This design was run with a modified .lib file in place of the original IHP SG13G2 PDK's. Gate delays, capacitances and power were changed (see the excerpt below), so these are not the results of the original IHP SG13G2. The PDK's .lef, .gds and wire RC files are unchanged.

==> src/rtl/mlp_param_loader.sv <==
// Loader for the MLP core's parameter banks: takes a framed word stream (header,
// W1, B1, W2, B2, XOR checksum) and turns it into one-cycle bank write strobes.
//
// state | meaning
// IDLE  | waiting for start, no load since reset
// HDR   | expecting the MAGIC header word
// W1    | receiving INPUT_NUM*NEURON_NUM layer-1 weights
// B1    | receiving NEURON_NUM layer-1 biases
// W2    | receiving NEURON_NUM*OUTPUT_NUM layer-2 weights
// B2    | receiving OUTPUT_NUM layer-2 biases
// CHK   | expecting the XOR checksum word
// DONE  | last load good, parameters valid
// ERR   | last load failed (bad header or checksum)
module mlp_param_loader #(
    parameter int INPUT_NUM  = 5,
    parameter int NEURON_NUM = 8,
    parameter int OUTPUT_NUM = 4,
    parameter int WORD_BIT   = 6,
    parameter int ADDR_BIT   = 6,
    parameter logic [WORD_BIT-1:0] MAGIC = 'h2A
) (
    input  logic                clk,
    input  logic                arstb,
    input  logic                start,
    input  logic                s_valid,
    input  logic [WORD_BIT-1:0] s_data,
    output logic                s_ready,
    output logic                wr_en,
    output logic [1:0]          wr_sel,
    output logic [ADDR_BIT-1:0] wr_addr,
    output logic [WORD_BIT-1:0] wr_data,
    output logic                cal_inhibit,
    output logic                busy,
    output logic                done,
    output logic                err,
    output logic                params_valid
);

    localparam int W1_LEN = INPUT_NUM * NEURON_NUM;
    localparam int B1_LEN = NEURON_NUM;
    localparam int W2_LEN = NEURON_NUM * OUTPUT_NUM;
    localparam int B2_LEN = OUTPUT_NUM;

    typedef enum logic [3:0] {
        S_IDLE, S_HDR, S_W1, S_B1, S_W2, S_B2, S_CHK, S_DONE, S_ERR
    } state_t;

    state_t              state, state_nxt;
    logic [ADDR_BIT-1:0] idx;
    logic [ADDR_BIT-1:0] idx_last;
    logic [WORD_BIT-1:0] csum;
    logic [1:0]          bank_sel;
    logic                in_bank;
    logic                idle_like;
    logic                xfer;
    logic                bank_end;

    assign in_bank   = (state == S_W1) || (state == S_B1) || (state == S_W2) || (state == S_B2);
    assign idle_like = (state == S_IDLE) || (state == S_DONE) || (state == S_ERR);
    assign busy        = !idle_like;
    assign cal_inhibit = !idle_like;
    assign s_ready     = !idle_like;
    assign xfer        = s_valid && s_ready;
    assign bank_end    = (idx == idx_last);

    always_comb begin
        idx_last = '0;
        bank_sel = 2'd0;
        case (state)
            S_W1: begin idx_last = ADDR_BIT'(W1_LEN - 1); bank_sel = 2'd0; end
            S_B1: begin idx_last = ADDR_BIT'(B1_LEN - 1); bank_sel = 2'd1; end
            S_W2: begin idx_last = ADDR_BIT'(W2_LEN - 1); bank_sel = 2'd2; end
            S_B2: begin idx_last = ADDR_BIT'(B2_LEN - 1); bank_sel = 2'd3; end
            default: ;
        endcase
    end

    always_ff @(posedge clk or negedge arstb) begin
        if (!arstb) state <= S_IDLE;
        else        state <= state_nxt;
    end

    always_comb begin
        state_nxt = state;
        case (state)
            S_IDLE, S_DONE, S_ERR: if (start) state_nxt = S_HDR;
            S_HDR: if (xfer) state_nxt = (s_data == MAGIC) ? S_W1 : S_ERR;
            S_W1:  if (xfer && bank_end) state_nxt = S_B1;
            S_B1:  if (xfer && bank_end) state_nxt = S_W2;
            S_W2:  if (xfer && bank_end) state_nxt = S_B2;
            S_B2:  if (xfer && bank_end) state_nxt = S_CHK;
            S_CHK: if (xfer) state_nxt = (s_data == csum) ? S_DONE : S_ERR;
            default: state_nxt = S_IDLE;
        endcase
    end

    always_ff @(posedge clk or negedge arstb) begin
        if (!arstb) begin
            idx          <= '0;
            csum         <= '0;
            wr_en        <= 1'b0;
            wr_sel       <= 2'd0;
            wr_addr      <= '0;
            wr_data      <= '0;
            done         <= 1'b0;
            err          <= 1'b0;
            params_valid <= 1'b0;
        end else begin
            wr_en <= 1'b0;
            if (idle_like && start) begin
                idx          <= '0;
                csum         <= '0;
                done         <= 1'b0;
                err          <= 1'b0;
                params_valid <= 1'b0;
            end
            if (xfer && in_bank) begin
                wr_en   <= 1'b1;
                wr_sel  <= bank_sel;
                wr_addr <= idx;
                wr_data <= s_data;
                csum    <= csum ^ s_data;
                idx     <= bank_end ? '0 : idx + 1'b1;
            end
            if (xfer && (state == S_HDR) && (s_data != MAGIC))
                err <= 1'b1;
            if (xfer && (state == S_CHK)) begin
                if (s_data == csum) begin
                    done         <= 1'b1;
                    params_valid <= 1'b1;
                end else begin
                    err <= 1'b1;
                end
            end
        end
    end

endmodule

==> config.mk <==
export PLATFORM = ihp-sg13g2
export DESIGN_NAME = mlp_param_loader
export DESIGN_NICKNAME = d
export VERILOG_FILES = /design/src/rtl/mlp_param_loader.sv
export SDC_FILE = /design/constraint.sdc
export NUM_CORES = 1
export LEC_CHECK = 0
export BUFFER_PORTS_ARGS = -buffer_cell sg13g2_buf_2
export CORE_MARGIN = 30
export CORE_UTILIZATION = 58
export CTS_BUF_LIST = sg13g2_buf_4 sg13g2_buf_8
export CTS_CLUSTER_DIAMETER = 120
export DETAILED_ROUTE_END_ITERATION = 10
export GPL_TIMING_DRIVEN = 0
export LIB_FILES = /design/modified/sg13g2_stdcell_typ_1p20V_25C.lib
export PLACE_DENSITY = 0.83
export SLEW_MARGIN = 20
export SYNTH_ARGS = -nofsm -noshare
export SYNTH_HDL_FRONTEND = slang
export SYNTH_SLANG_ARGS = --single-unit
==> constraint.sdc <==
create_clock -name clk -period 2.5 [get_ports clk]
set_input_delay 0.125 -clock clk [delete_from_list [all_inputs] [get_ports clk]]
set_output_delay 0.125 -clock clk [all_outputs]
set_load 0.1 [all_outputs]
==> ihp-sg13g2_excerpts/config.mk <==
# Excerpt of ihp-sg13g2/config.mk
# The design's config.mk overrides what is set with ?=.
export DONT_USE_CELLS += \
sg13g2_lgcp_1 \
sg13g2_sighold \
sg13g2_slgcp_1 \
sg13g2_dfrbp_2
export IO_PLACER_V ?= Metal2
export IO_PLACER_H ?= Metal3
export CORE_MARGIN ?= 17.5
export PLACE_DENSITY ?= 0.65
export MIN_ROUTING_LAYER    ?= Metal2
export MAX_ROUTING_LAYER    ?= Metal5
==> ihp-sg13g2_excerpts/tech.lef <==
# Excerpt of ihp-sg13g2/lef/sg13g2_tech.lef
LAYER Metal1
  TYPE ROUTING ;
  DIRECTION HORIZONTAL ;
  PITCH 0.42 ;
  WIDTH 0.16 ;
END Metal1
LAYER Metal2
  TYPE ROUTING ;
  DIRECTION VERTICAL ;
  PITCH 0.48 ;
  WIDTH 0.20 ;
END Metal2
LAYER Metal3
  TYPE ROUTING ;
  DIRECTION HORIZONTAL ;
  PITCH 0.42 ;
  WIDTH 0.20 ;
END Metal3
LAYER Metal4
  TYPE ROUTING ;
  DIRECTION VERTICAL ;
  PITCH 0.48 ;
  WIDTH 0.20 ;
END Metal4
LAYER Metal5
  TYPE ROUTING ;
  DIRECTION HORIZONTAL ;
  PITCH 0.42 ;
  WIDTH 0.20 ;
END Metal5
# Excerpt of ihp-sg13g2/lef/sg13g2_stdcell.lef
SITE CoreSite
  CLASS CORE ;
  SIZE 0.48 BY 3.78 ;
END CoreSite
==> ihp-sg13g2_excerpts/setRC.tcl <==
# Excerpt of ihp-sg13g2/setRC.tcl
# kohm/um and pF/um, for estimates until the routed wires are extracted.
set_layer_rc -layer Metal2 -resistance 2.53519E-03 -capacitance 1.69121E-04
set_layer_rc -layer Metal3 -resistance 1.54329E-03 -capacitance 1.82832E-04
set_layer_rc -layer Metal4 -resistance 6.31424E-04 -capacitance 1.66454E-04
set_layer_rc -layer Metal5 -resistance 6.84051E-04 -capacitance 8.57431E-05
set_wire_rc -signal -resistance 2.07259E-03 -capacitance 1.73072E-04
set_wire_rc -clock -resistance 2.48603E-03 -capacitance 1.44812E-04
==> ihp-sg13g2_excerpts/modified/cells.lib <==
/* Modified .lib (not the original IHP SG13G2 values) */
/* An excerpt, not the whole library; the values are the modified ones that the flow read. It holds,
   for a selection of cell families, the type with the most total area after synthesis (run 1). It
   also covers part of the worst setup path after layout (run 1). Some of that path's arcs have
   their delay table, with only the index points near the path's slews and loads. Of an arc's
   conditions, only those that set its delay on the path are kept. The other tables are samples, cut
   to their first index points. Everything else is left out. */
/* /design/modified/sg13g2_stdcell_typ_1p20V_25C.lib (modified) */
library (sg13g2_stdcell_typ_1p20V_25C) {
  delay_model : table_lookup;
  capacitive_load_unit (1,pf);
  leakage_power_unit : "1pW";
  time_unit : "1ns";
  voltage_unit : "1V";
  input_threshold_pct_fall : 50;
  input_threshold_pct_rise : 50;
  nom_voltage : 1.2;
  output_threshold_pct_fall : 50;
  output_threshold_pct_rise : 50;
  slew_lower_threshold_pct_fall : 20;
  slew_lower_threshold_pct_rise : 20;
  slew_upper_threshold_pct_fall : 80;
  slew_upper_threshold_pct_rise : 80;
  power_lut_template (POWER_7x7ds1) {
    variable_1 : input_transition_time;
    variable_2 : total_output_net_capacitance;
  }
  lu_table_template (TIMING_DELAY_7x7ds1) {
    variable_1 : input_net_transition;
    variable_2 : total_output_net_capacitance;
  }
  power_lut_template (passive_POWER_7x1ds1) {
    variable_1 : input_transition_time;
  }
  cell (sg13g2_a21o_1) {
    area : 12.7008;
    cell_leakage_power : 148.798;
    pin (X) {
      direction : "output";
      function : "((A1*A2)+B1)";
      timing () {
        related_pin : "A2";
        timing_sense : positive_unate;
        timing_type : combinational;
        when : "!B1";
        cell_rise (TIMING_DELAY_7x7ds1) {
          index_1 ("0.0966, 0.174");
          index_2 ("0.001, 0.0234");
          values ( \
            "0.124986, 0.200257", \
            "0.150701, 0.227134" \
          );
        }
      }
    }
    pin (A1) {
      direction : "input";
      capacitance : 0.00345133;
      rise_capacitance : 0.00344167;
      fall_capacitance : 0.00346099;
    }
    pin (A2) {
      direction : "input";
      capacitance : 0.00356532;
      rise_capacitance : 0.00362127;
      fall_capacitance : 0.00350937;
    }
    pin (B1) {
      direction : "input";
      capacitance : 0.00334217;
      rise_capacitance : 0.00342387;
      fall_capacitance : 0.00326048;
    }
  }
  cell (sg13g2_and2_1) {
    area : 9.072;
    cell_leakage_power : 137.61;
    pin (X) {
      direction : "output";
      function : "(A*B)";
      timing () {
        related_pin : "B";
        timing_sense : positive_unate;
        timing_type : combinational;
        cell_rise (TIMING_DELAY_7x7ds1) {
          index_1 ("0.174, 0.3294");
          index_2 ("0.001, 0.0234, 0.039");
          values ( \
            "0.174461, 0.27504, 0.337098", \
            "0.217635, 0.321798, 0.383745" \
          );
        }
      }
    }
    pin (A) {
      direction : "input";
      capacitance : 0.0030765;
      rise_capacitance : 0.00307869;
      fall_capacitance : 0.0030743;
    }
    pin (B) {
      direction : "input";
      capacitance : 0.00306871;
      rise_capacitance : 0.00313329;
      fall_capacitance : 0.00300412;
    }
  }
  cell (sg13g2_buf_1) {
    area : 7.2576;
    pin (X) {
      direction : "output";
      function : "A";
      timing () {
        related_pin : "A";
        timing_sense : positive_unate;
        timing_type : combinational;
        cell_fall (TIMING_DELAY_7x7ds1) {
          index_1 ("0.0186, 0.0966, 0.174");
          index_2 ("0.001, 0.0234");
          values ( \
            "0.0969649, 0.198519", \
            "0.157286, 0.26153", \
            "0.193975, 0.300774" \
          );
        }
      }
    }
    pin (A) {
      direction : "input";
      capacitance : 0.00228602;
      rise_capacitance : 0.00231566;
      fall_capacitance : 0.00225639;
    }
  }
  cell (sg13g2_buf_8) {
    area : 23.5872;
    cell_leakage_power : 574.933;
    pin (X) {
      direction : "output";
      function : "A";
    }
    pin (A) {
      direction : "input";
      capacitance : 0.00865144;
      rise_capacitance : 0.00879594;
      fall_capacitance : 0.00850695;
    }
  }
  cell (sg13g2_dfrbpq_1) {
    area : 48.9888;
    cell_leakage_power : 265.468;
    pin (Q) {
      direction : "output";
      function : "IQ";
      timing () {
        related_pin : "CLK";
        timing_sense : non_unate;
        timing_type : rising_edge;
        cell_rise (TIMING_DELAY_7x7ds1) {
          index_1 ("0.0186, 0.0966, 0.174");
          index_2 ("0.001, 0.0234, 0.039");
          values ( \
            "0.248536, 0.352274, 0.421146", \
            "0.308274, 0.412926, 0.481983", \
            "0.349088, 0.453548, 0.522587" \
          );
        }
      }
    }
    pin (CLK) {
      direction : "input";
      capacitance : 0.00307434;
      rise_capacitance : 0.00329598;
      fall_capacitance : 0.00281577;
      internal_power () {
        rise_power (passive_POWER_7x1ds1) {
          index_1 ("0.0186, 0.0966");
          values ( \
            "0.00773276, 0.00746235" \
          );
        }
      }
    }
    pin (D) {
      direction : "input";
      capacitance : 0.00157578;
      rise_capacitance : 0.00156458;
      fall_capacitance : 0.00158699;
    }
    pin (RESET_B) {
      direction : "input";
      capacitance : 0.00564619;
      rise_capacitance : 0.00565721;
      fall_capacitance : 0.005637;
    }
    ff (IQ,IQN) {
      clear : "RESET_B'";
      clocked_on : "CLK";
      next_state : "D";
    }
  }
  cell (sg13g2_inv_1) {
    area : 5.4432;
    cell_leakage_power : 46.6224;
    pin (Y) {
      direction : "output";
      function : "!(A)";
      timing () {
        related_pin : "A";
        timing_sense : negative_unate;
        timing_type : combinational;
        cell_fall (TIMING_DELAY_7x7ds1) {
          index_1 ("0.0186, 0.0966, 0.174");
          index_2 ("0.001, 0.0234");
          values ( \
            "0.023264, 0.0844134", \
            "0.0464305, 0.137884", \
            "0.058976, 0.177717" \
          );
        }
      }
    }
    pin (A) {
      direction : "input";
      capacitance : 0.00289612;
      rise_capacitance : 0.00294839;
      fall_capacitance : 0.00284387;
    }
  }
  cell (sg13g2_mux2_1) {
    area : 18.144;
    cell_leakage_power : 152.73;
    pin (X) {
      direction : "output";
      function : "(!S*A0)+(S*A1)";
      timing () {
        related_pin : "A0";
        timing_sense : positive_unate;
        timing_type : combinational;
        cell_rise (TIMING_DELAY_7x7ds1) {
          index_1 ("0.0186, 0.0966, 0.174");
          index_2 ("0.001, 0.0234, 0.039");
          values ( \
            "0.143861, 0.272455, 0.353285", \
            "0.208528, 0.337729, 0.418735", \
            "0.252534, 0.383361, 0.464627" \
          );
        }
      }
    }
    pin (A0) {
      direction : "input";
      capacitance : 0.00358691;
      rise_capacitance : 0.00364168;
      fall_capacitance : 0.00353212;
    }
    pin (A1) {
      direction : "input";
      capacitance : 0.00372115;
      rise_capacitance : 0.0037757;
      fall_capacitance : 0.00366659;
    }
    pin (S) {
      direction : "input";
      capacitance : 0.0065149;
      rise_capacitance : 0.0065746;
      fall_capacitance : 0.0064552;
    }
  }
  cell (sg13g2_nand2_1) {
    area : 7.2576;
    cell_leakage_power : 52.8096;
    pin (Y) {
      direction : "output";
      function : "!(A*B)";
      timing () {
        related_pin : "A";
        timing_sense : negative_unate;
        timing_type : combinational;
        cell_rise (TIMING_DELAY_7x7ds1) {
          index_1 ("0.0186, 0.0966");
          index_2 ("0.001, 0.0234");
          values ( \
            "0.0377119, 0.144188", \
            "0.0725513, 0.214992" \
          );
        }
      }
      internal_power () {
        related_pin : "B";
        rise_power (POWER_7x7ds1) {
          index_1 ("0.0186, 0.0966");
          index_2 ("0.001, 0.0234");
          values ( \
            "0.0017647, 0.00189817", \
            "0.00162669, 0.00177502" \
          );
        }
      }
    }
    pin (A) {
      direction : "input";
      capacitance : 0.00265506;
      rise_capacitance : 0.00269343;
      fall_capacitance : 0.00261668;
    }
    pin (B) {
      direction : "input";
      capacitance : 0.00273987;
      rise_capacitance : 0.00284835;
      fall_capacitance : 0.00263138;
    }
  }
  cell (sg13g2_nor2_1) {
    area : 7.2576;
    cell_leakage_power : 42.291;
    pin (Y) {
      direction : "output";
      function : "!(A+B)";
      timing () {
        related_pin : "A";
        timing_sense : negative_unate;
        timing_type : combinational;
        cell_rise (TIMING_DELAY_7x7ds1) {
          index_1 ("0.0186, 0.0966, 0.174");
          index_2 ("0.001, 0.0234");
          values ( \
            "0.0683751, 0.281855", \
            "0.106945, 0.332585", \
            "0.127903, 0.376849" \
          );
        }
      }
    }
    pin (A) {
      direction : "input";
      capacitance : 0.00273661;
      rise_capacitance : 0.00271096;
      fall_capacitance : 0.00276226;
    }
    pin (B) {
      direction : "input";
      capacitance : 0.00262715;
      rise_capacitance : 0.00269349;
      fall_capacitance : 0.00256081;
    }
  }
  cell (sg13g2_o21ai_1) {
    area : 9.072;
    cell_leakage_power : 92.4472;
    pin (Y) {
      direction : "output";
      function : "!((A1+A2)*B1)";
      timing () {
        related_pin : "A1";
        timing_sense : negative_unate;
        timing_type : combinational;
        cell_rise (TIMING_DELAY_7x7ds1) {
          index_1 ("0.0186, 0.0966, 0.174");
          index_2 ("0.001, 0.0234, 0.039");
          values ( \
            "0.120983, 0.404765, 0.599081", \
            "0.17258, 0.463418, 0.658246", \
            "0.20613, 0.513615, 0.709156" \
          );
        }
      }
      internal_power () {
        related_pin : "B1";
        rise_power (POWER_7x7ds1) {
          index_1 ("0.0186, 0.0966, 0.174");
          index_2 ("0.001, 0.0234, 0.039");
          values ( \
            "0.00131187, 0.00170969, 0.00170378", \
            "0.00119306, 0.00152686, 0.00155704", \
            "0.00130792, 0.0014148, 0.00152043" \
          );
        }
      }
    }
    pin (A1) {
      direction : "input";
      capacitance : 0.00316926;
      rise_capacitance : 0.00325633;
      fall_capacitance : 0.00308218;
    }
    pin (A2) {
      direction : "input";
      capacitance : 0.00314016;
      rise_capacitance : 0.00331589;
      fall_capacitance : 0.00296444;
    }
    pin (B1) {
      direction : "input";
      capacitance : 0.00301705;
      rise_capacitance : 0.00310164;
      fall_capacitance : 0.00293246;
    }
  }
  cell (sg13g2_or2_2) {
    area : 10.8864;
    cell_leakage_power : 147.945;
    pin (X) {
      direction : "output";
      function : "(A+B)";
      timing () {
        related_pin : "A";
        timing_sense : positive_unate;
        timing_type : combinational;
        cell_rise (TIMING_DELAY_7x7ds1) {
          index_1 ("0.0186, 0.0966");
          index_2 ("0.001, 0.0468, 0.078");
          values ( \
            "0.0772298, 0.160297, 0.210936", \
            "0.125422, 0.20938, 0.259999" \
          );
        }
      }
    }
    pin (A) {
      direction : "input";
      capacitance : 0.00329116;
      rise_capacitance : 0.00327546;
      fall_capacitance : 0.00330688;
    }
    pin (B) {
      direction : "input";
      capacitance : 0.00306006;
      rise_capacitance : 0.00313028;
      fall_capacitance : 0.00298983;
    }
  }
  cell (sg13g2_xor2_1) {
    area : 14.5152;
    cell_leakage_power : 120.131;
    pin (X) {
      direction : "output";
      function : "(A^B)";
      timing () {
        related_pin : "A";
        timing_sense : non_unate;
        timing_type : combinational;
        cell_rise (TIMING_DELAY_7x7ds1) {
          index_1 ("0.0186, 0.0966");
          index_2 ("0.001, 0.0234");
          values ( \
            "0.0745823, 0.242147", \
            "0.110921, 0.284184" \
          );
        }
      }
    }
    pin (A) {
      direction : "input";
      capacitance : 0.00603253;
      rise_capacitance : 0.00610433;
      fall_capacitance : 0.00596072;
    }
    pin (B) {
      direction : "input";
      capacitance : 0.00539239;
      rise_capacitance : 0.00547761;
      fall_capacitance : 0.00530717;
    }
  }
}
Results with the modified .lib:
# == After elaboration in Yosys (flattened, before gate mapping) ==
# Cells that the tools add are included.
# op_classes
addsub,1
n_eq_ne,19
muxes,27
bitwise_logic,1
n_reduce_logical,17
# op_table
cell,n
$mux W4,9
$pmux W4 S7,1
$mux W6,4
$pmux W6 S4,1
$eq A4 B3 Y1 const B,4
$eq A6 B6 Y1,2
$mux W1,11
$eq A4 B2 Y1 const B,2
$ne A2 B1 Y1 const B,4
$logic_and A1 B1 Y1,7
$reduce_and A7 Y1,1
$add A6 B1 Y6 const B,1
$eq A6 B6 Y1 const B,1
$ne A2 B2 Y1 const B,3
$ne A6 B6 Y1 const B,1
$pmux W2 S3,1
$xor A6 B6 Y6,1
$logic_or A1 B1 Y1,5
$eq A4 B1 Y1 const B,1
$eq A4 B4 Y1 const B,1
$logic_not A4 Y1,1
$reduce_or A3 Y1,1
$reduce_bool A2 Y1,1
$logic_not A1 Y1,1
# word_totals
register_bits,34
in_bits,10
output_inout_bits,21
elab_cells,75

# == Longest topological paths before layout ==
# Gate-level depths: netlist (run 1).
# logic_depth
ltp_word,10
depth_mapped,8
ltp_nobuf,6

# == Worst setup path after synthesis (run 1) ==
# OpenSTA, ideal clock, no wires.
# synth_timing
path_kind,reg-to-output
start,reg state[1]
end,out cal_inhibit
arrival_time_ns,2.053
required_ns,2.375
path_slack_ns,0.322
stages_incl_launch_ff,6
n_path_buf,2
path_cell_list,dfrbpq_1 > buf_4 > nor3_1 > a21o_1 > inv_1 > buf_1
# synth_between
elab_chain_len,4
word_cells_on_any_way,6
cone_classes,eq/ne: 2; reduce/logical: 4
# synth_lines
item,line,source
from (decl),48,"state_t state, state_nxt;"
from (signal assigned),80,else state <= state_nxt;
$eq A4 B3 Y1 or $logic_not A4 Y1 (tied branches),59,assign idle_like = (state == S_IDLE) || (state == S_DONE) || (state == S_ERR);
$logic_or A1 B1 Y1,59,
$logic_or A1 B1 Y1 *,59,
$logic_not A1 Y1 *,--,
to (decl),32,"output logic cal_inhibit,"
# Every way passes the cells marked *; elsewhere a longest branch is shown, timed or not.

# == Worst setup path in the final report (run 1) ==
# layout_timing
start,reg state[0]
end,out cal_inhibit
# layout_between
elab_chain_len,4
word_cells_on_any_way,6
cone_classes,eq/ne: 2; reduce/logical: 4
# layout_lines
item,line,source
$eq A4 B3 Y1 or $logic_not A4 Y1 (tied branches),59,
$logic_or A1 B1 Y1,59,
$logic_or A1 B1 Y1 *,59,
$logic_not A1 Y1 *,61,assign cal_inhibit = !idle_like;
# Marked as above.

# == Use of the excerpt's cells after synthesis (run 1) ==
# synth_cells_by_type
lib_cell,n,area_um2
dfrbpq_1,34,1665.6
o21ai_1,33,299.4
nand2_1,17,123.4
nor2_1,14,101.6
buf_8,4,94.3
a21o_1,7,88.9
inv_1,16,87.1
xor2_1,6,87.1
mux2_1,4,72.6
and2_1,5,45.4
or2_2,2,21.8
buf_1,2,14.5
other types (24),54,629.5
all cells,198,3331.1

# == Cell delays on the worst setup path of the routed design (run 1) ==
# Loads are pin plus wire capacitance. Wire resistance can move a delay away from a plain table lookup.
# layout_launch
path_kind,reg-to-output
launch_clock_arrival_ns,0.4602
# layout_arcs
lib_cell,arc,edges,wire_delay_in_ns,in_slew_ns,fanout,load_pF,arc_delay_ns,out_arrival_ns
dfrbpq_1,CLK->Q,rise->rise,0.0000,0.0783,1,0.0033,0.3051,0.7653
buf_2,A->X,rise->rise,0.0000,0.0405,3,0.0148,0.1615,0.9268
buf_1,A->X,rise->rise,0.0002,0.0756,8,0.0352,0.3179,1.2449
and2_1,B->X,rise->rise,0.0006,0.2737,3,0.0167,0.2743,1.5198
a21o_1,A2->X,rise->rise,0.0003,0.1163,4,0.0229,0.2051,1.7253
inv_1,A->Y,rise->fall,0.0002,0.1097,5,0.0202,0.1304,1.8558
buf_1,A->X,fall->fall,0.0003,0.1046,1,0.0110,0.2078,2.0639
buf_8,A->X,fall->fall,0.0002,0.0820,1,0.1048,0.2385,2.3025
# layout_path_end
arrival_time_ns,2.3043
required_ns,2.3750
path_slack_ns,0.0707

Results with the modified .lib:
==> impl_metrics.yaml, run 1 <==
clock_network:
  numCtsBuffers: 9
  clk_pin_slew_worst_paths_ns: 0.08
  clk_path_buf_depth: 2
  cts_tree: "done"
  htree_levels: 3
  insertion_delay_ns: 0.47
  cts_root_buf: "buf_4"
  clkSinkCount: 34
setup_path:
  max_stage_delay_ns: 0.32
  critPathKind: "flip-flop to output pin"
  crit_top_cell: "buf_1"
  crit_path_start_kind: "flip-flop"
  cp-end-kind: "output pin"
  crit_arrival_ns: 2.30
  r2r_slack_ns: 0.09
  worstPathRequired_ns: 2.38
  cp_max_fo: 8
  cpMaxStageDelayCell: "buf_1"
  worstPathCellList: "buf_2 -> buf_1 -> and2_1 -> a21o_1 -> inv_1 -> buf_1 -> buf_8"
worst_hold_path:
  worst_hold_path_type: "input port to flip-flop"
global_route:
  grt_pass1_vias: 1668
  antenna_found_initial: 0
  grt-ovfl-total: 0
  grt_usage: 0.0503
  grt_max_degree: 9
  grt_pass1_wl_mm: 10.2
final_layout:
  nNetsFinal: 270
  final_util: 0.752
  finalNonFillerCells: 264
  layout-drive-gt1-share: 0.254
  fin_area_sq_um: 4070
  antenna_cells: 0
  areaGrowthSynthToFinish_pct: 22.2
  layout_common_cells: "o21ai_1 (33), dfrbpq_1 (33), buf_2 (30), inv_1 (22), nand2_1 (15)"
placed_design:
  gp_congestion: 0.483
  dpl.hpwl_mm: 4.99
  preCtsSetupSlack_ns: -0.687
  placed_cells: 242
  io_buffer_count: 30
  placed_area_sq_um: 3710
power_and_ir_drop:
  finalPower_mw: 2.35
  pwr_density_cell_nw_per_um2: 578
  leakagePower_nw: 95.2
  irDropWorstVdd_uv: 5100
sta:
  drv_fanout: 0
  min_period_ns: 2.43
  setup_tns_ns: 0
  holdWs_ns: 0.0572
  fmax_ghz: 0.412
  worst_clock_skew_ns: 0.0123
  fin_crit_sh: 0.972
  fin_ws_ns: 0.0707
  relSlewSlack: 0.800
  hold_violations: 0
  drv_slew: 0
  setup_viol: 0
  worst_slew_pin_slew_ns: 0.503
synth:
  yosys-top-cells-area: "dfrbpq_1 (50%), o21ai_1 (9.0%), nand2_1 (3.7%), nor2_1 (3.1%), buf_8 (2.8%)"
  syn_area_per_cell_sq_um: 16.8
  synth_seq_cells: 34
  synth_ff_type: "dfrbpq_1"
  syn_nets: 208
  ys_seq_area_frac: 0.500
  yosys_warnings: 1
  synth.largest_area_cell: "dfrbpq_1"
  synth_top_area_share: 0.500
  synth_cells: 198
  netlist_area_sq_um: 3330
  yosysUniqueCellTypes: 36
detailed_routing:
  antenna_left: 0
  drt-vias-per-instance: 6.13
  dr.pass1.iters: 4
  wl_mm: 6.76
  dr.first_iter.drc_count: 108
  drc: 0
  wl_per_cell_um: 25.6
  vias: 1619
floorplanning:
  num_rows: 19
  core_sq_um: 5410
  die_w_um: 136
  nWellTaps: 0
  die_area_sq_um: 18400
  start_util: 0.615
  die_h_um: 136
  ioPinCount: 31
job:
  drv_cap: 0
status:
  run_status: "completed"
==> logic make-up (layout without fill, tap and decap cells) <==
kind of cell / after synthesis / after routing / share of synthesized area
flip-flops: 34 / 34 / 0.500
buffers and inverters: 26 / 92 / 0.0817
XOR/XNOR: 8 / 8 / 0.0349
AO/OA/AOI/OAI: 54 / 54 / 0.163
multiplexers: 4 / 4 / 0.0218
AND/OR/NAND/NOR: 72 / 72 / 0.199
==> path summary, 6_finish.rpt <==
| check | start | end | depth (start not counted) |
|---|---|---|---|
| hold reg to reg | params_valid | params_valid | 2 |
| max in group asynchronous | arstb | wr_data[0] | 4 |
| setup reg to reg | state[0] | csum[2] | 8 |
| hold / removal | s_data[4] | wr_data[4] | 3 |
| min in group asynchronous | arstb | wr_sel[1] | 2 |
| setup / recovery | state[0] | cal_inhibit | 7 |
==> registers in the layout, indices dropped and copies added (netlist names) <==
register	flops
state	4
params_valid	1
wr_data	6
err	1
wr_addr	6
csum	6
idx	6
done	1
wr_sel	2
wr_en	1
==> layer usage <==
layer   GRT usage  up-vias  routed length, um
Metal1          -      841                  -
Metal3     0.0805       51               2860
Metal4    0.00126        0                261
Metal2      0.125      727               3630
Metal5          0        -                  0
==> Yosys cell counts (3+ instances only) <==
master,number
a21o_1,7
mux2_1,4
inv_1,16
a221oi_1,3
a22oi_1,3
nand2_1,17
nor4_1,6
dfrbpq_1,34
and2_1,5
a21oi_1,7
nor2_1,14
nor3_1,6
nor2b_1,4
o21ai_1,33
nand4_1,3
buf_8,4
xor2_1,6
==> critical path, delay by kind of cell (launching register included) <==
family                 cells  cell delay, ns
buffers and inverters      5            1.06
and+or+nand+nor            1            0.27
DFF                        1            0.31
AOI/OAI and AO/OA          1            0.21
==> where the power goes <==
group	switching [mW]	internal, mW	total [mW]
Clock	0.140	0.109	0.250
Combinational	0.928	0.397	1.32
Sequential	0.0769	0.703	0.780
==> area by class of cell <==
class / instances / area [sq um]
Sequential cell: 34 / 1670
Multi-Input combinational cell: 138 / 1410
Fill cell: 250 / 1340
Timing Repair Buffer: 51 / 561
Buffer: 9 / 178
Clock buffer: 9 / 131
Inverter: 17 / 94.3
Clock inverter: 6 / 32.7
==> what timing repair did <==
item,4_1_cts,5_1_grt
pin swaps,1,3
endpoints found under the setup margin,25,17
gates resized for setup,16,11
hold endpoints to repair,1,0
hold buffers,1,0
gates cloned,0,0
setup buffers,3,3
Note: power is estimated with default switching activity, not from simulation.
==> run 2: changes to the inputs <==
- CELL_PAD_IN_SITES_DETAIL_PLACEMENT: unset -> 0
- CELL_PAD_IN_SITES_GLOBAL_PLACEMENT: unset -> 1
- CORE_UTILIZATION: 58 -> 46
- PLACE_DENSITY: 0.83 -> unset
- PLACE_DENSITY_LB_ADDON: unset -> 0.1
Results with the modified .lib:
==> run 2 against run 1 <==
Net effect:
- critical path depth rose by 3
- first-iteration DRC count shrank 1.9%
- critical endpoint is now idx[1]
- global-route usage down 0.71 points
- critical path type is now flip-flop to flip-flop
- worst setup slack better by 0.044 ns
- sequential power about the same
- die area increased by 14%
- sequential share of layout area about the same
- routed wire length fell by 0.65%
==> impl_metrics.yaml, run 2 (synthesis gave the netlist of run 1 again) <==
clock_network:
  clk_path_buf_depth: 2
  cts_tree: "done"
  insertion_delay_ns: 0.48
  clkSinkCount: 34
  numCtsBuffers: 9
  htree_levels: 3
  clk_pin_slew_worst_paths_ns: 0.09
  hold_buffers: 0
  cts_root_buf: "buf_4"
sta:
  setup_tns_ns: 0
  drv_slew: 0
  min_period_ns: 2.38
  holdWs_ns: 0.0619
  relSlewSlack: 0.780
  hold_violations: 0
  fmax_ghz: 0.419
  worst_slew_pin_slew_ns: 0.551
  fin_crit_sh: 0.954
  fin_ws_ns: 0.115
  drv_fanout: 0
  worst_clock_skew_ns: 0.0138
  setup_viol: 0
  rsz0062_at_grt: "yes"
floorplanning:
  die_w_um: 145
  ioPinCount: 31
  num_rows: 22
  nWellTaps: 0
  die_area_sq_um: 21100
  start_util: 0.474
  core_sq_um: 7030
  die_h_um: 145
placed_design:
  preCtsSetupSlack_ns: -0.760
  dpl.hpwl_mm: 5.11
  placed_cells: 242
  io_buffer_count: 30
  gp_congestion: 0.497
power_and_ir_drop:
  leakagePower_nw: 193
  pwr_density_cell_nw_per_um2: 579
  finalPower_mw: 2.36
  irDropWorstVdd_uv: 4890
final_layout:
  layout-drive-gt1-share: 0.247
  antenna_cells: 0
  nNetsFinal: 269
  finalNonFillerCells: 263
  areaGrowthSynthToFinish_pct: 22.1
  layout_common_cells: "o21ai_1 (33), dfrbpq_1 (33), buf_2 (31), inv_1 (22), nand2_1 (17)"
global_route:
  grt_max_degree: 9
  grt_pass1_vias: 1583
  antenna_found_initial: 0
  grt-ovfl-total: 0
  grt_pass1_wl_mm: 10.1
  grt_usage: 0.0432
setup_path:
  critPathKind: "flip-flop to flip-flop"
  cp-end-kind: "flip-flop"
  crit_path_start_kind: "flip-flop"
  crit_arrival_ns: 2.64
  cp_max_fo: 8
  worstPathRequired_ns: 2.75
detailed_routing:
  dr.pass1.iters: 4
  vias: 1643
  drt-vias-per-instance: 6.25
  drc: 0
  antenna_left: 0
  wl_per_cell_um: 25.5
  wl_mm: 6.71
  dr.first_iter.drc_count: 106
job:
  drv_cap: 0
worst_hold_path:
  worst_hold_path_type: "input port to flip-flop"
status:
  run_status: "completed"
## run 2: cell types whose count changed in the layout (fill, tap and decap cells not counted)
cell | before | now
buf_8 | 11 | 7
dlygate4sd3_1 | 1 | 0
buf_4 | 12 | 13
buf_16 | 1 | 3
nand2_2 | 2 | 0
buf_2 | 30 | 31
nand2_1 | 15 | 17
## run 2: cell type report
type	count	area [sq um]
plain buffers	8	156
clock inverters	6	32.7
fillers	399	2960
flip-flops and latches	34	1670
inverters	17	94.3
repair buffers	51	586
multi-input cells	138	1400
clock buffers	9	131
## run 2: power by group
group	internal, mW	switching (mW)	total (mW)
Sequential	0.703	0.0754	0.778
Clock	0.109	0.141	0.251
Combinational	0.409	0.919	1.33
Total	1.22	1.14	2.36
## run 2: through the flow
step	cell area (sq um)	utilization
floorplan	3330	-
global placement	3600	0.513
detailed placement	3710	0.527
CTS	3970	0.565
global route	4070	0.579
finish	4070	0.579
## run 2: final timing paths
kind	startpoint	end	slack (ns)	depth (start not counted)
min in group asynchronous	arstb	idx[4]	0.43	2
min reg2reg	done	done	0.46	2
max	state[2]	idx[1]	0.12	10
max in group asynchronous	arstb	csum[0]	1.40	3
min	s_data[2]	wr_data[2]	0.06	3
max reg2reg	state[2]	idx[1]	0.12	10
## run 2: metal layers
layer | part of all wire | wire length, um | up-vias | GRT usage
Metal3 | 0.44 | 2980 | 48 | 0.0699
Metal5 | 0 | 0 | - | 0
Metal2 | 0.51 | 3450 | 755 | 0.107
Metal4 | 0.041 | 277 | 0 | 0
Metal1 | - | - | 840 | -
## run 2: timing repair
| item | 4_1_cts | 5_1_grt |
|---|---|---|
| setup buffers | 4 | 3 |
| endpoints found under the setup margin | 26 | 13 |
| pin swaps | 1 | 2 |
| gates resized for setup | 16 | 12 |
## run 2: critical path: stages, from the launching register on
cell and delay (ns):
dfrbpq_2 0.35, buf_8 0.15, buf_4 0.21, xor2_1 0.21
nand2b_2 0.18, inv_2 0.12, buf_8 0.20, buf_8 0.16
buf_4 0.22, nand2_1 0.16, o21ai_1 0.20
==> run 3: changes to the inputs <==
- CORE_UTILIZATION: 46 -> 49
- CTS_BUF_LIST: sg13g2_buf_4 sg13g2_buf_8 -> unset
- clock period: 2.5 -> 2.8 ns (I/O delays scaled with it)
Results with the modified .lib:
==> run 3 against run 2 <==
Net effect:
- cell count is 2.3% lower
- worst setup slack better by 0.039 ns
- first-iteration DRC count is 23% lower
- sequential cell count stayed put
- core utilization is 2.1 points higher
- count of clock-buffer cells in the layout stayed put
- sequential power is 11% lower
- non-clock buffer count is 6 lower
- critical path depth is 3 lower
- die area is 3.6% lower
- largest cell class unchanged
==> impl_metrics.yaml, run 3 (synthesis gave the netlist of run 1 again) <==
detailed_routing:
  antenna_left: 0
  drt-vias-per-instance: 6.35
  dr.first_iter.drc_count: 82
  routed.top_layer: "Metal4"
  wl_metal4_um: 183
  wl_metal3_mm: 2.99
  drc: 0
  wl_mm: 6.41
  wl_per_cell_um: 24.9
  dr.pass1.iters: 4
  wl_metal2_mm: 3.24
  vias: 1633
setup_path:
  r2r_start: "state[2]"
  critPathLaunch: "state[1]"
  r2r_slack_ns: 0.16
  cp-end-kind: "output pin"
  r2r_cells: 11
  worstReg2RegEnd: "idx[2]"
  critPathKind: "flip-flop to output pin"
  crit_path_end: "cal_inhibit"
  worstPathRequired_ns: 2.66
  crit_arrival_ns: 2.51
  crit_path_start_kind: "flip-flop"
  cp_max_fo: 8
final_layout:
  final_common_cell: "dfrbpq_1"
  layout_common_cells: "dfrbpq_1 (34), buf_2 (33), o21ai_1 (33), inv_1 (22), nand2_1 (17)"
  nNetsFinal: 263
  nFillCells: 362
  layout-drive-gt1-share: 0.241
  areaGrowthSynthToFinish_pct: 17.3
  fin_area_sq_um: 3910
  antenna_cells: 0
floorplanning:
  nWellTaps: 0
  die_h_um: 142
  start_util: 0.511
  ioPinCount: 31
  num_rows: 21
  core_sq_um: 6520
  die_w_um: 142
  die_area_sq_um: 20300
clock_network:
  clk_path_buf_depth: 2
  numCtsBuffers: 9
  postCtsSetupBuffers: 0
  clkSinkCount: 34
  hold_buffers: 0
  cts_resized: 7
  cts_tree: "done"
  htree_levels: 3
  clk_pin_slew_worst_paths_ns: 0.07
  insertion_delay_ns: 0.46
  cts_root_buf: "buf_4"
job:
  drv_cap: 0
global_route:
  grt_max_degree: 9
  grt_pass1_vias: 1593
  grt_usage: 0.0436
  grt-ovfl-total: 0
  grt_pass1_wl_mm: 9.68
  antenna_found_initial: 0
placed_design:
  gp_congestion: 0.486
  io_buffer_count: 30
  dpl.hpwl_mm: 4.99
  preCtsSetupSlack_ns: -0.391
  placed_area_sq_um: 3710
status:
  run_status: "completed"
power_and_ir_drop:
  pwr_density_cell_nw_per_um2: 515
  irDropWorstVdd_uv: 3480
  leakagePower_nw: 169
  finalPower_mw: 2.01
sta:
  setup_viol: 0
  hold_violations: 0
  relSlewSlack: 0.792
  fin_ws_ns: 0.154
  setup_tns_ns: 0
  worst_slew_pin_slew_ns: 0.523
  worst_clock_skew_ns: 0.00954
  fmax_ghz: 0.378
  drv_fanout: 0
  fin_crit_sh: 0.945
  min_period_ns: 2.65
  drv_slew: 0
worst_hold_path:
  worst_hold_path_type: "input port to flip-flop"
## run 3: metal layers
layer / up-vias / global-route usage
Metal4: 0 / 0
Metal3: 49 / 0.0746
Metal5: - / 0
Metal2: 762 / 0.103
Metal1: 822 / -
## run 3: layout make-up
| class | count | area (sq um) | area share |
|---|---|---|---|
| multi-input combinational | 138 | 1400 | 0.358 |
| clock buffer | 9 | 131 | 0.0334 |
| clock inverter | 6 | 32.7 | 0.00836 |
| buffer | 9 | 178 | 0.0455 |
| sequential | 34 | 1670 | 0.426 |
| inverter | 17 | 94.3 | 0.0241 |
| timing repair buffer | 44 | 406 | 0.104 |
## run 3: per-stage QoR
step	instances	utilization	hold WS [ns]
final	257	0.600	0.0785
after detailed placement	242	0.569	0.435
after global placement	228	0.553	0.427
after global routing	257	0.600	0.0509
after CTS	257	0.596	0.0696
after floorplan	198	-	0.294
## run 3: critical path, cell delays in order, from the launching register on
cell and delay [ns]:
dfrbpq_1 0.34, buf_4 0.22, buf_1 0.34, and2_1 0.26
a21o_1 0.20, inv_1 0.14, buf_1 0.17, buf_2 0.37
## run 3: report_power, final
| group | switching [mW] | internal, mW |
|---|---|---|
| combinational | 0.805 | 0.296 |
| sequential | 0.0652 | 0.627 |
| clock | 0.123 | 0.0972 |
## run 3: worst min path at each step
stage,endpoint,cells after the start,startpoint,slack (ns)
2_1_floorplan,csum[0],0,arstb,0.29
3_3_place_gp,params_valid,2,params_valid,0.43
3_5_place_dp,done,2,done,0.44
4_1_cts,wr_data[2],3,s_data[2],0.07
5_1_grt,wr_data[0],3,s_data[0],0.05
6_report,wr_data[0],3,s_data[0],0.08
